## config.mk

```make
export PLATFORM = ihp-sg13g2
export DESIGN_NAME = vga_sync_gen
export DESIGN_NICKNAME = d
export VERILOG_FILES = /design/src/rtl/vga_timing_pkg.sv /design/src/rtl/vga_axis_counter.sv /design/src/rtl/vga_sync_gen.sv
export SDC_FILE = /design/constraint.sdc
export NUM_CORES = 1
export LEC_CHECK = 0
export BUFFER_PORTS_ARGS = -buffer_cell sg13g2_buf_4
export CORE_ASPECT_RATIO = 1.2
export CORE_MARGIN = 20
export CORE_UTILIZATION = 45
export CTS_BUF_LIST = sg13g2_buf_8
export DETAILED_ROUTE_END_ITERATION = 8
export PLACE_DENSITY = 0.68
export SYNTH_ARGS = -nofsm -noshare
export SYNTH_HDL_FRONTEND = slang
export SYNTH_SLANG_ARGS = --single-unit
```

## constraint.sdc

```tcl
create_clock -name CLK -period 2.41 [get_ports CLK]
set_input_delay 0.241 -clock CLK [delete_from_list [all_inputs] [get_ports CLK]]
set_output_delay 0.241 -clock CLK [all_outputs]
set_load 0.01 [all_outputs]
```

## src/rtl/vga_timing_pkg.sv

```systemverilog
// Shared raster timing constants and helpers for the VGA sync generator.
package vga_timing_pkg;

  localparam int unsigned DEF_H_VISIBLE = 640;
  localparam int unsigned DEF_H_FRONT   = 16;
  localparam int unsigned DEF_H_SYNC    = 96;
  localparam int unsigned DEF_H_BACK    = 48;
  localparam int unsigned DEF_V_VISIBLE = 480;
  localparam int unsigned DEF_V_FRONT   = 10;
  localparam int unsigned DEF_V_SYNC    = 2;
  localparam int unsigned DEF_V_BACK    = 33;
  localparam int unsigned DEF_CLK_DIV   = 2;

  localparam int unsigned COL_W = 11;
  localparam int unsigned ROW_W = 10;

  function automatic int unsigned axis_total(input int unsigned visible, input int unsigned front,
                                             input int unsigned sync, input int unsigned back);
    return visible + front + sync + back;
  endfunction

  function automatic int unsigned h_total(input int unsigned visible, input int unsigned front,
                                          input int unsigned sync, input int unsigned back);
    return axis_total(visible, front, sync, back);
  endfunction

  function automatic int unsigned v_total(input int unsigned visible, input int unsigned front,
                                          input int unsigned sync, input int unsigned back);
    return axis_total(visible, front, sync, back);
  endfunction

endpackage

```

## src/rtl/vga_axis_counter.sv

```systemverilog
// One raster axis: wrapping position counter plus next-state sync/visible decode.
module vga_axis_counter
  import vga_timing_pkg::*;
#(
  parameter int unsigned VISIBLE  = DEF_H_VISIBLE,
  parameter int unsigned FRONT    = DEF_H_FRONT,
  parameter int unsigned SYNC     = DEF_H_SYNC,
  parameter int unsigned BACK     = DEF_H_BACK,
  parameter int unsigned W        = COL_W,
  parameter bit          SYNC_POL = 1'b0
) (
  input  logic         CLK,
  input  logic         RST_N,
  input  logic         inc,
  output logic [W-1:0] count,
  output logic         wrap_c,
  output logic         sync_nxt_c,
  output logic         visible_nxt_c
);

  localparam int unsigned TOTAL      = axis_total(VISIBLE, FRONT, SYNC, BACK);
  localparam int unsigned SYNC_START = VISIBLE + FRONT;
  localparam int unsigned SYNC_END   = SYNC_START + SYNC;

  logic [W-1:0] count_nxt;

  // Decode is taken from the value the counter is about to hold, so the
  // registered flags upstream line up with the registered count.
  always_comb begin
    wrap_c        = inc && (32'(count) == TOTAL - 1);
    count_nxt     = count;
    if (inc) begin
      count_nxt = wrap_c ? '0 : count + W'(1);
    end
    sync_nxt_c    = ((32'(count_nxt) >= SYNC_START) && (32'(count_nxt) < SYNC_END)) ?
                    SYNC_POL : ~SYNC_POL;
    visible_nxt_c = 32'(count_nxt) < VISIBLE;
  end

  always_ff @(posedge CLK or negedge RST_N) begin
    if (!RST_N) begin
      count <= '0;
    end else begin
      count <= count_nxt;
    end
  end

endmodule

```

## src/rtl/vga_sync_gen.sv

```systemverilog
// Raster timing generator: pixel divider, column/row counters, sync and visible flags.
module vga_sync_gen
  import vga_timing_pkg::*;
#(
  parameter int unsigned H_VISIBLE = DEF_H_VISIBLE,
  parameter int unsigned H_FRONT   = DEF_H_FRONT,
  parameter int unsigned H_SYNC    = DEF_H_SYNC,
  parameter int unsigned H_BACK    = DEF_H_BACK,
  parameter int unsigned V_VISIBLE = DEF_V_VISIBLE,
  parameter int unsigned V_FRONT   = DEF_V_FRONT,
  parameter int unsigned V_SYNC    = DEF_V_SYNC,
  parameter int unsigned V_BACK    = DEF_V_BACK,
  parameter int unsigned CLK_DIV   = DEF_CLK_DIV,
  parameter bit          SYNC_POL  = 1'b0
) (
  input  logic             CLK,
  input  logic             RST_N,
  input  logic             EN,
  output logic [COL_W-1:0] Columnas,
  output logic [ROW_W-1:0] Filas,
  output logic             HSYNC,
  output logic             VSYNC,
  output logic             Video_on,
  output logic             Pix_tick,
  output logic             Frame_start
);

  localparam int unsigned H_TOTAL = h_total(H_VISIBLE, H_FRONT, H_SYNC, H_BACK);
  localparam int unsigned V_TOTAL = v_total(V_VISIBLE, V_FRONT, V_SYNC, V_BACK);
  localparam int unsigned DIV_W   = (CLK_DIV > 1) ? $clog2(CLK_DIV) : 1;

  if ((H_TOTAL > 2048) || (V_TOTAL > 1024) || (CLK_DIV < 1)) begin : g_param_err
    $error("vga_sync_gen: timing totals exceed counter range or CLK_DIV < 1");
  end

  logic [DIV_W-1:0] div_q;
  logic             h_wrap, v_wrap;
  logic             hs_nxt, vs_nxt, hvis_nxt, vvis_nxt;

  always_comb begin
    Pix_tick = EN && (32'(div_q) == CLK_DIV - 1);
  end

  // Pixel divider; frozen while EN is low so a paused pixel resumes where it stopped.
  always_ff @(posedge CLK or negedge RST_N) begin
    if (!RST_N) begin
      div_q <= '0;
    end else if (EN) begin
      div_q <= Pix_tick ? '0 : div_q + DIV_W'(1);
    end
  end

  vga_axis_counter #(
    .VISIBLE (H_VISIBLE),
    .FRONT   (H_FRONT),
    .SYNC    (H_SYNC),
    .BACK    (H_BACK),
    .W       (COL_W),
    .SYNC_POL(SYNC_POL)
  ) u_h (
    .CLK          (CLK),
    .RST_N        (RST_N),
    .inc          (Pix_tick),
    .count        (Columnas),
    .wrap_c       (h_wrap),
    .sync_nxt_c   (hs_nxt),
    .visible_nxt_c(hvis_nxt)
  );

  vga_axis_counter #(
    .VISIBLE (V_VISIBLE),
    .FRONT   (V_FRONT),
    .SYNC    (V_SYNC),
    .BACK    (V_BACK),
    .W       (ROW_W),
    .SYNC_POL(SYNC_POL)
  ) u_v (
    .CLK          (CLK),
    .RST_N        (RST_N),
    .inc          (h_wrap),
    .count        (Filas),
    .wrap_c       (v_wrap),
    .sync_nxt_c   (vs_nxt),
    .visible_nxt_c(vvis_nxt)
  );

  // Flags register next-state decode, giving zero skew against Columnas/Filas.
  always_ff @(posedge CLK or negedge RST_N) begin
    if (!RST_N) begin
      HSYNC       <= ~SYNC_POL;
      VSYNC       <= ~SYNC_POL;
      Video_on    <= 1'b0;
      Frame_start <= 1'b0;
    end else begin
      Frame_start <= h_wrap && v_wrap;
      if (EN) begin
        HSYNC    <= hs_nxt;
        VSYNC    <= vs_nxt;
        Video_on <= hvis_nxt && vvis_nxt;
      end
    end
  end

endmodule

```

==> results of run 1 <==
## power by group
part,switching (mW),internal [mW],total [mW]
clock network,0.105,0.156,0.261
logic,0.0759,0.0958,0.172
registers,0.0457,0.666,0.712
total,0.226,0.918,1.14
## placed cells by master (no fill, tap or decap)
master and n:
nand3b_1 1, nor4_1 2, and3_1 5, nand3_1 11, buf_4 28, mux2_1 2, and4_2 1, and2_1 4
a21o_1 2, xnor2_1 7, nor2_1 9, nor3_1 8, inv_1 8, nand4_1 5, o21ai_1 10, buf_1 9
or2_1 2, a21oi_1 2, nand2b_1 4, and4_1 2, nor2b_1 2, or4_1 2, dfrbpq_1 26, nand2_1 9
xor2_1 10, nor3_2 1, buf_8 5
## stage by stage
stage / util (%) / hold slack [ps] / total power [mW]
global route: 59.06 / 267.3 / 1.186
finish: 59.06 / 277.0 / 1.144
detailed placement: 56.51 / 300.0 / 0.8917
floorplan: - / 273.7 / 0.7892
CTS: 59.06 / 273.0 / 1.152
global placement: 56.51 / 291.2 / 0.8885
## worst max-delay path: stages (launching register included)
cell and delay (ps):
dfrbpq_1 240, or4_1 230, nor4_1 400, a21oi_1 100
o21ai_1 160, and4_1 180, mux2_1 90
## worst paths after layout
path	slack, ps	cells past startpoint	end
min reg2reg	300	2	Video_on
min in group CLK	300	2	Video_on
min	280	1	u_h.count[3]
max in group asynchronous	1660	3	VSYNC
max reg2reg	880	6	VSYNC
max	880	6	VSYNC
## per-layer routing
| layer | vias to the layer above | GRT usage, % | part of all wire (%) |
|---|---|---|---|
| Metal4 | 0 | 0 | 1.8 |
| Metal1 | 572 | - | - |
| Metal5 | - | 0 | 0 |
| Metal2 | 488 | 14.15 | 57 |
| Metal3 | 17 | 7.114 | 41 |
## kinds of logic after synthesis
group	count (synthesis)	share of synthesized area [%]
xor+xnor	17	10.15
mux	2	1.493
compound gates	14	5.522
flops	26	52.39
simple gates	68	26.94
buf+inv	10	3.507
## sequential cells by signal (all words and copies together), names as in the netlist
name	flops
HSYNC	1
u_v.count	10
Video_on	1
div_q	1
u_h.count	11
Frame_start	1
VSYNC	1
## area by class of cell
class,instances,share of cell area (%)
inverter,6,1.096
multi-input combinational,101,35.99
sequential,26,42.75
clock inverter,2,0.3654
timing repair buffer,37,15.83
clock buffer,5,3.959
==> impl_metrics.yaml, run 1 <==
detailed_routing:
  dr.pass1.iters: 4
  routed_via_density: 6.085
  num_vias: 1077
  metal2Wirelength_um: 2559
  route.detailed.drc: 0
  wl_metal4_um: 80
  routedWlPerCell_um: 25.19
  drt_iter0_drc: 38
  antenna_left: 0
  wl_metal3_um: 1818
  drt-total-wl_um: 4458
power_and_ir_drop:
  vdd.ir_drop.worst_mv: 4.260
  p_per_area_nw_per_um2: 384.1
  power.leakage_nw: 146.6
timing:
  tns_ps: 0
  max_freq_mhz: 655.2
  skew_ps: 2.906
  max_slew_margin_pct: 81.96
  period_needed_ps: 1526
  min_period_over_period_pct: 63.33
  rsz0062_at_grt: "false"
  setup_violations: 0
  worst_slack_ps: 883.7
  tightest_slew_ps: 452.5
  maxSlewViolCount: 0
  hold_violations: 0
  drv_fanout: 0
critical_path:
  end_kind: "flip-flop"
  crit_type: "flip-flop to flip-flop"
  crit_start: "u_v.count[0]"
  cp.required_ps: 2440
  cp_max_fo: 7
  worst-endpoint-arrival_ps: 1550
  cp-start-kind: "flip-flop"
  reg2reg_from: "u_v.count[0]"
synth:
  ys.flop_type: "dfrbpq_1"
  ys_seq_elements: 26
  synth_most_common_cell: "dfrbpq_1"
  ys_top_cells_by_area: "dfrbpq_1, xor2_1, xnor2_1, nand3_1, o21ai_1"
  synth_cells: 137
  ys_warn_count: 1
  synth_area_um2: 2431
  synth_commonest_cells: "dfrbpq_1, nand3_1, o21ai_1, xor2_1"
  synth_top_area_cell: "dfrbpq_1"
  synth_area_per_cell_um2: 17.75
  synth.yosys.seq_area_share_pct: 52.39
  synth_top_area_share_pct: 52.39
  synth_fp_nets: 140
  ys_types: 27
cells_and_area:
  areaGrowthSynthToFinish_pct: 22.54
  ff_latch_area_um2: 1274
  drive_gt1_share_pct: 19.77
  fin_area_um2: 2979
  fin_nets: 180
  diodes: 0
  multi_input_area_um2: 1072
  nFillCells: 273
  fin_cells: 177
floorplan:
  fp.dieW_um: 107.1
  num_tap_cells: 0
  io_pins: 29
  rows: 20
  fp.coreArea_um2: 5044
  die_area_um2: 12910
  start_util_pct: 48.20
  die_y_um: 120.5
cts:
  htree_levels: 2
  cts_setup_buffers: 0
  clock-sinks: 26
  cts_resized: 0
  clockBufferDepth: 2
  cts_tree: "done"
  numCtsBuffers: 5
  cts.clk_slew.worst_paths_ps: 30
  clock_latency_ps: 140
  cts_root_buffer: "buf_8"
  cts_hold_buffers: 0
global_route:
  grt_max_degree: 9
  antenna_found_initial: 0
  grt_pass1_wl_um: 7034
  grt_overflow: 0
  grtUsageTotal_pct: 5.103
  grt_pass1_vias: 1080
min_path:
  hold_class: "input port to asynchronous set/reset pin"
place:
  portBuffers: 28
  hpwl_um: 3522
  dp.cells: 170
  place.gp.congestion: 0.5036
  dpl_worst_slack_ps: 899.1
  placed_area_um2: 2850
flow_run:
  maxCapViolCount: 0
run_status:
  status: "completed"
Power figures use the tool's default switching activity.
==> run 2: changes to the inputs <==
--- a/config.mk
+++ b/config.mk
@@ -11,7 +11,7 @@
 export CORE_UTILIZATION = 45
 export CTS_BUF_LIST = sg13g2_buf_8
 export DETAILED_ROUTE_END_ITERATION = 8
-export PLACE_DENSITY = 0.68
+export PLACE_DENSITY = 0.71
 export SYNTH_ARGS = -nofsm -noshare
 export SYNTH_HDL_FRONTEND = slang
 export SYNTH_SLANG_ARGS = --single-unit
==> constraint.sdc (replaced) <==
create_clock -name CLK -period 1.3 [get_ports CLK]
set_input_delay 0.13 -clock CLK [delete_from_list [all_inputs] [get_ports CLK]]
set_output_delay 0.13 -clock CLK [all_outputs]
set_load 0.01 [all_outputs]
==> run 2 against run 1 <==
  * Final cell count is 15% higher
  * Clock power is 90% higher
  * Sequential share of layout area is 3.2 points lower
  * Critical path depth is 1 higher
  * Utilization is 4.9 points higher
  * Worst hold slack worse by 87 ps
  * Combinational power is 130% higher
  * Sequential cell count stayed put
  * Count of clock-buffer cells in the layout stayed put
  * Critical path type unchanged
  * Critical endpoint is now u_v.count[8]
  * Largest cell class unchanged
  * Largest power group unchanged
  * Highest routed layer unchanged
==> impl_metrics.yaml, run 2 (synthesis results as in run 1) <==
timing:
  setup_violations: 0
  max_freq_mhz: 791.6
  min_period_over_period_pct: 97.18
  tightest_slew_ps: 249.9
  drv_fanout: 0
  maxSlewViolCount: 0
  hold_slack_ps: 189.8
  worst_slack_ps: 36.72
  skew_ps: 3.115
  period_needed_ps: 1263
  hold_violations: 0
  max_slew_margin_pct: 90.03
global_route:
  grt_pass1_wl_um: 7761
  grt_max_degree: 9
  antenna_found_initial: 0
  grt_overflow: 0
  grt_pass1_vias: 1209
  grtUsageTotal_pct: 5.641
floorplan:
  io_pins: 29
  die_area_um2: 12910
  rows: 20
  fp.coreArea_um2: 5044
  start_util_pct: 48.20
  num_tap_cells: 0
  die_y_um: 120.5
  fp.dieW_um: 107.1
cells_and_area:
  final_cell_mix: "buf_4, buf_1, dfrbpq_1"
  fin_area_um2: 3226
  drive_gt1_share_pct: 22.06
  largest_reg_flops: 11
  fin_nets: 206
  nFillCells: 267
  fin_cells: 204
  areaGrowthSynthToFinish_pct: 32.69
  top_register: "u_h.count"
  reg.largest.list: "u_h.count (11), u_v.count (10)"
  diodes: 0
power_and_ir_drop:
  power_mw: 2.192
  power.leakage_nw: 132.3
  vdd.ir_drop.worst_mv: 9.162
  p_per_area_nw_per_um2: 679.5
place:
  dp.cells: 190
  portBuffers: 28
  placed_area_um2: 3012
  hpwl_um: 3744
  dpl_worst_slack_ps: -35.92
  place.gp.congestion: 0.4915
cts:
  clock_latency_ps: 150
  clock-sinks: 26
  clockBufferDepth: 2
  cts_root_buffer: "buf_8"
  cts_hold_buffers: 0
  numCtsBuffers: 5
  cts_tree: "done"
  cts.clk_slew.worst_paths_ps: 30
  htree_levels: 2
detailed_routing:
  drt-total-wl_um: 4879
  route.detailed.drc: 0
  drt_iter0_drc: 141
  routed_via_density: 5.931
  num_vias: 1210
  antenna_left: 0
  dr.pass1.iters: 4
  routedWlPerCell_um: 23.92
critical_path:
  cp.required_ps: 1330
  crit_type: "flip-flop to flip-flop"
  r2r_slack_ps: 40
  cp-start-kind: "flip-flop"
  worst-endpoint-arrival_ps: 1290
  cp_max_fo: 5
  end_kind: "flip-flop"
min_path:
  hold_class: "input port to asynchronous set/reset pin"
run_status:
  status: "completed"
flow_run:
  maxCapViolCount: 0
## run 2: cell types whose count changed in the layout (fill, tap and decap cells not counted), moves of 2 or more
cell / change
dfrbpq_1: -2
dfrbpq_2: +2
buf_1: +21
nor4_2: +2
buf_2: +3
nor4_1: -2
buf_4: +2
## run 2: final timing paths
check,cells past startpoint,start,endpoint
setup / recovery,7,u_h.count[1],u_v.count[8]
hold / removal,1,RST_N,u_h.count[4]
setup reg to reg,7,u_h.count[1],u_v.count[8]
hold reg to reg,2,Video_on,Video_on
max in group asynchronous,2,RST_N,Frame_start
min in group CLK,3,EN,u_h.count[2]
## run 2: repair_timing
item | 4_1_cts | 5_1_grt
gates resized for setup | 0 | 4
setup endpoints to repair | 0 | 6
setup buffers | 0 | 6
## run 2: worst max-delay path, stage by stage, from the launching register on
cell and delay (ps):
dfrbpq_2 180, and4_2 220, nand3_1 100, buf_4 100, nor3_2 140, buf_1 130
nand4_1 150, xnor2_1 120
## run 2: power breakdown
group	internal (mW)	total, mW	switching, mW
sequential	1.24	1.30	0.0573
clock	0.291	0.495	0.204
combinational	0.205	0.399	0.194
total	1.74	2.19	0.455
## run 2: per-stage QoR
stage | util [%] | setup TNS [ps]
floorplan | - | 0
global route | 63.96 | -94.88
global placement | 59.71 | -23.78
CTS | 62.37 | 0
detailed placement | 59.71 | -35.92
finish | 63.96 | 0
## run 2: routing by layer
layer   routed length, um  global-route usage (%)  vias to the layer above
Metal5                  0                       0                        -
Metal4                 95                       0                        0
Metal3               2011                   7.695                       21
Metal2               2772                   15.86                      558
Metal1                  -                       -                      631
## run 2: cell type report
cell class / count / area (um2) / share of cell area [%]
Clock buffer: 5 / 117.9 / 3.656
Clock inverter: 3 / 16.33 / 0.5062
Inverter: 6 / 32.66 / 1.012
Multi-Input combinational cell: 101 / 1101 / 34.14
Sequential cell: 26 / 1277 / 39.60
Timing Repair Buffer: 63 / 680.4 / 21.09
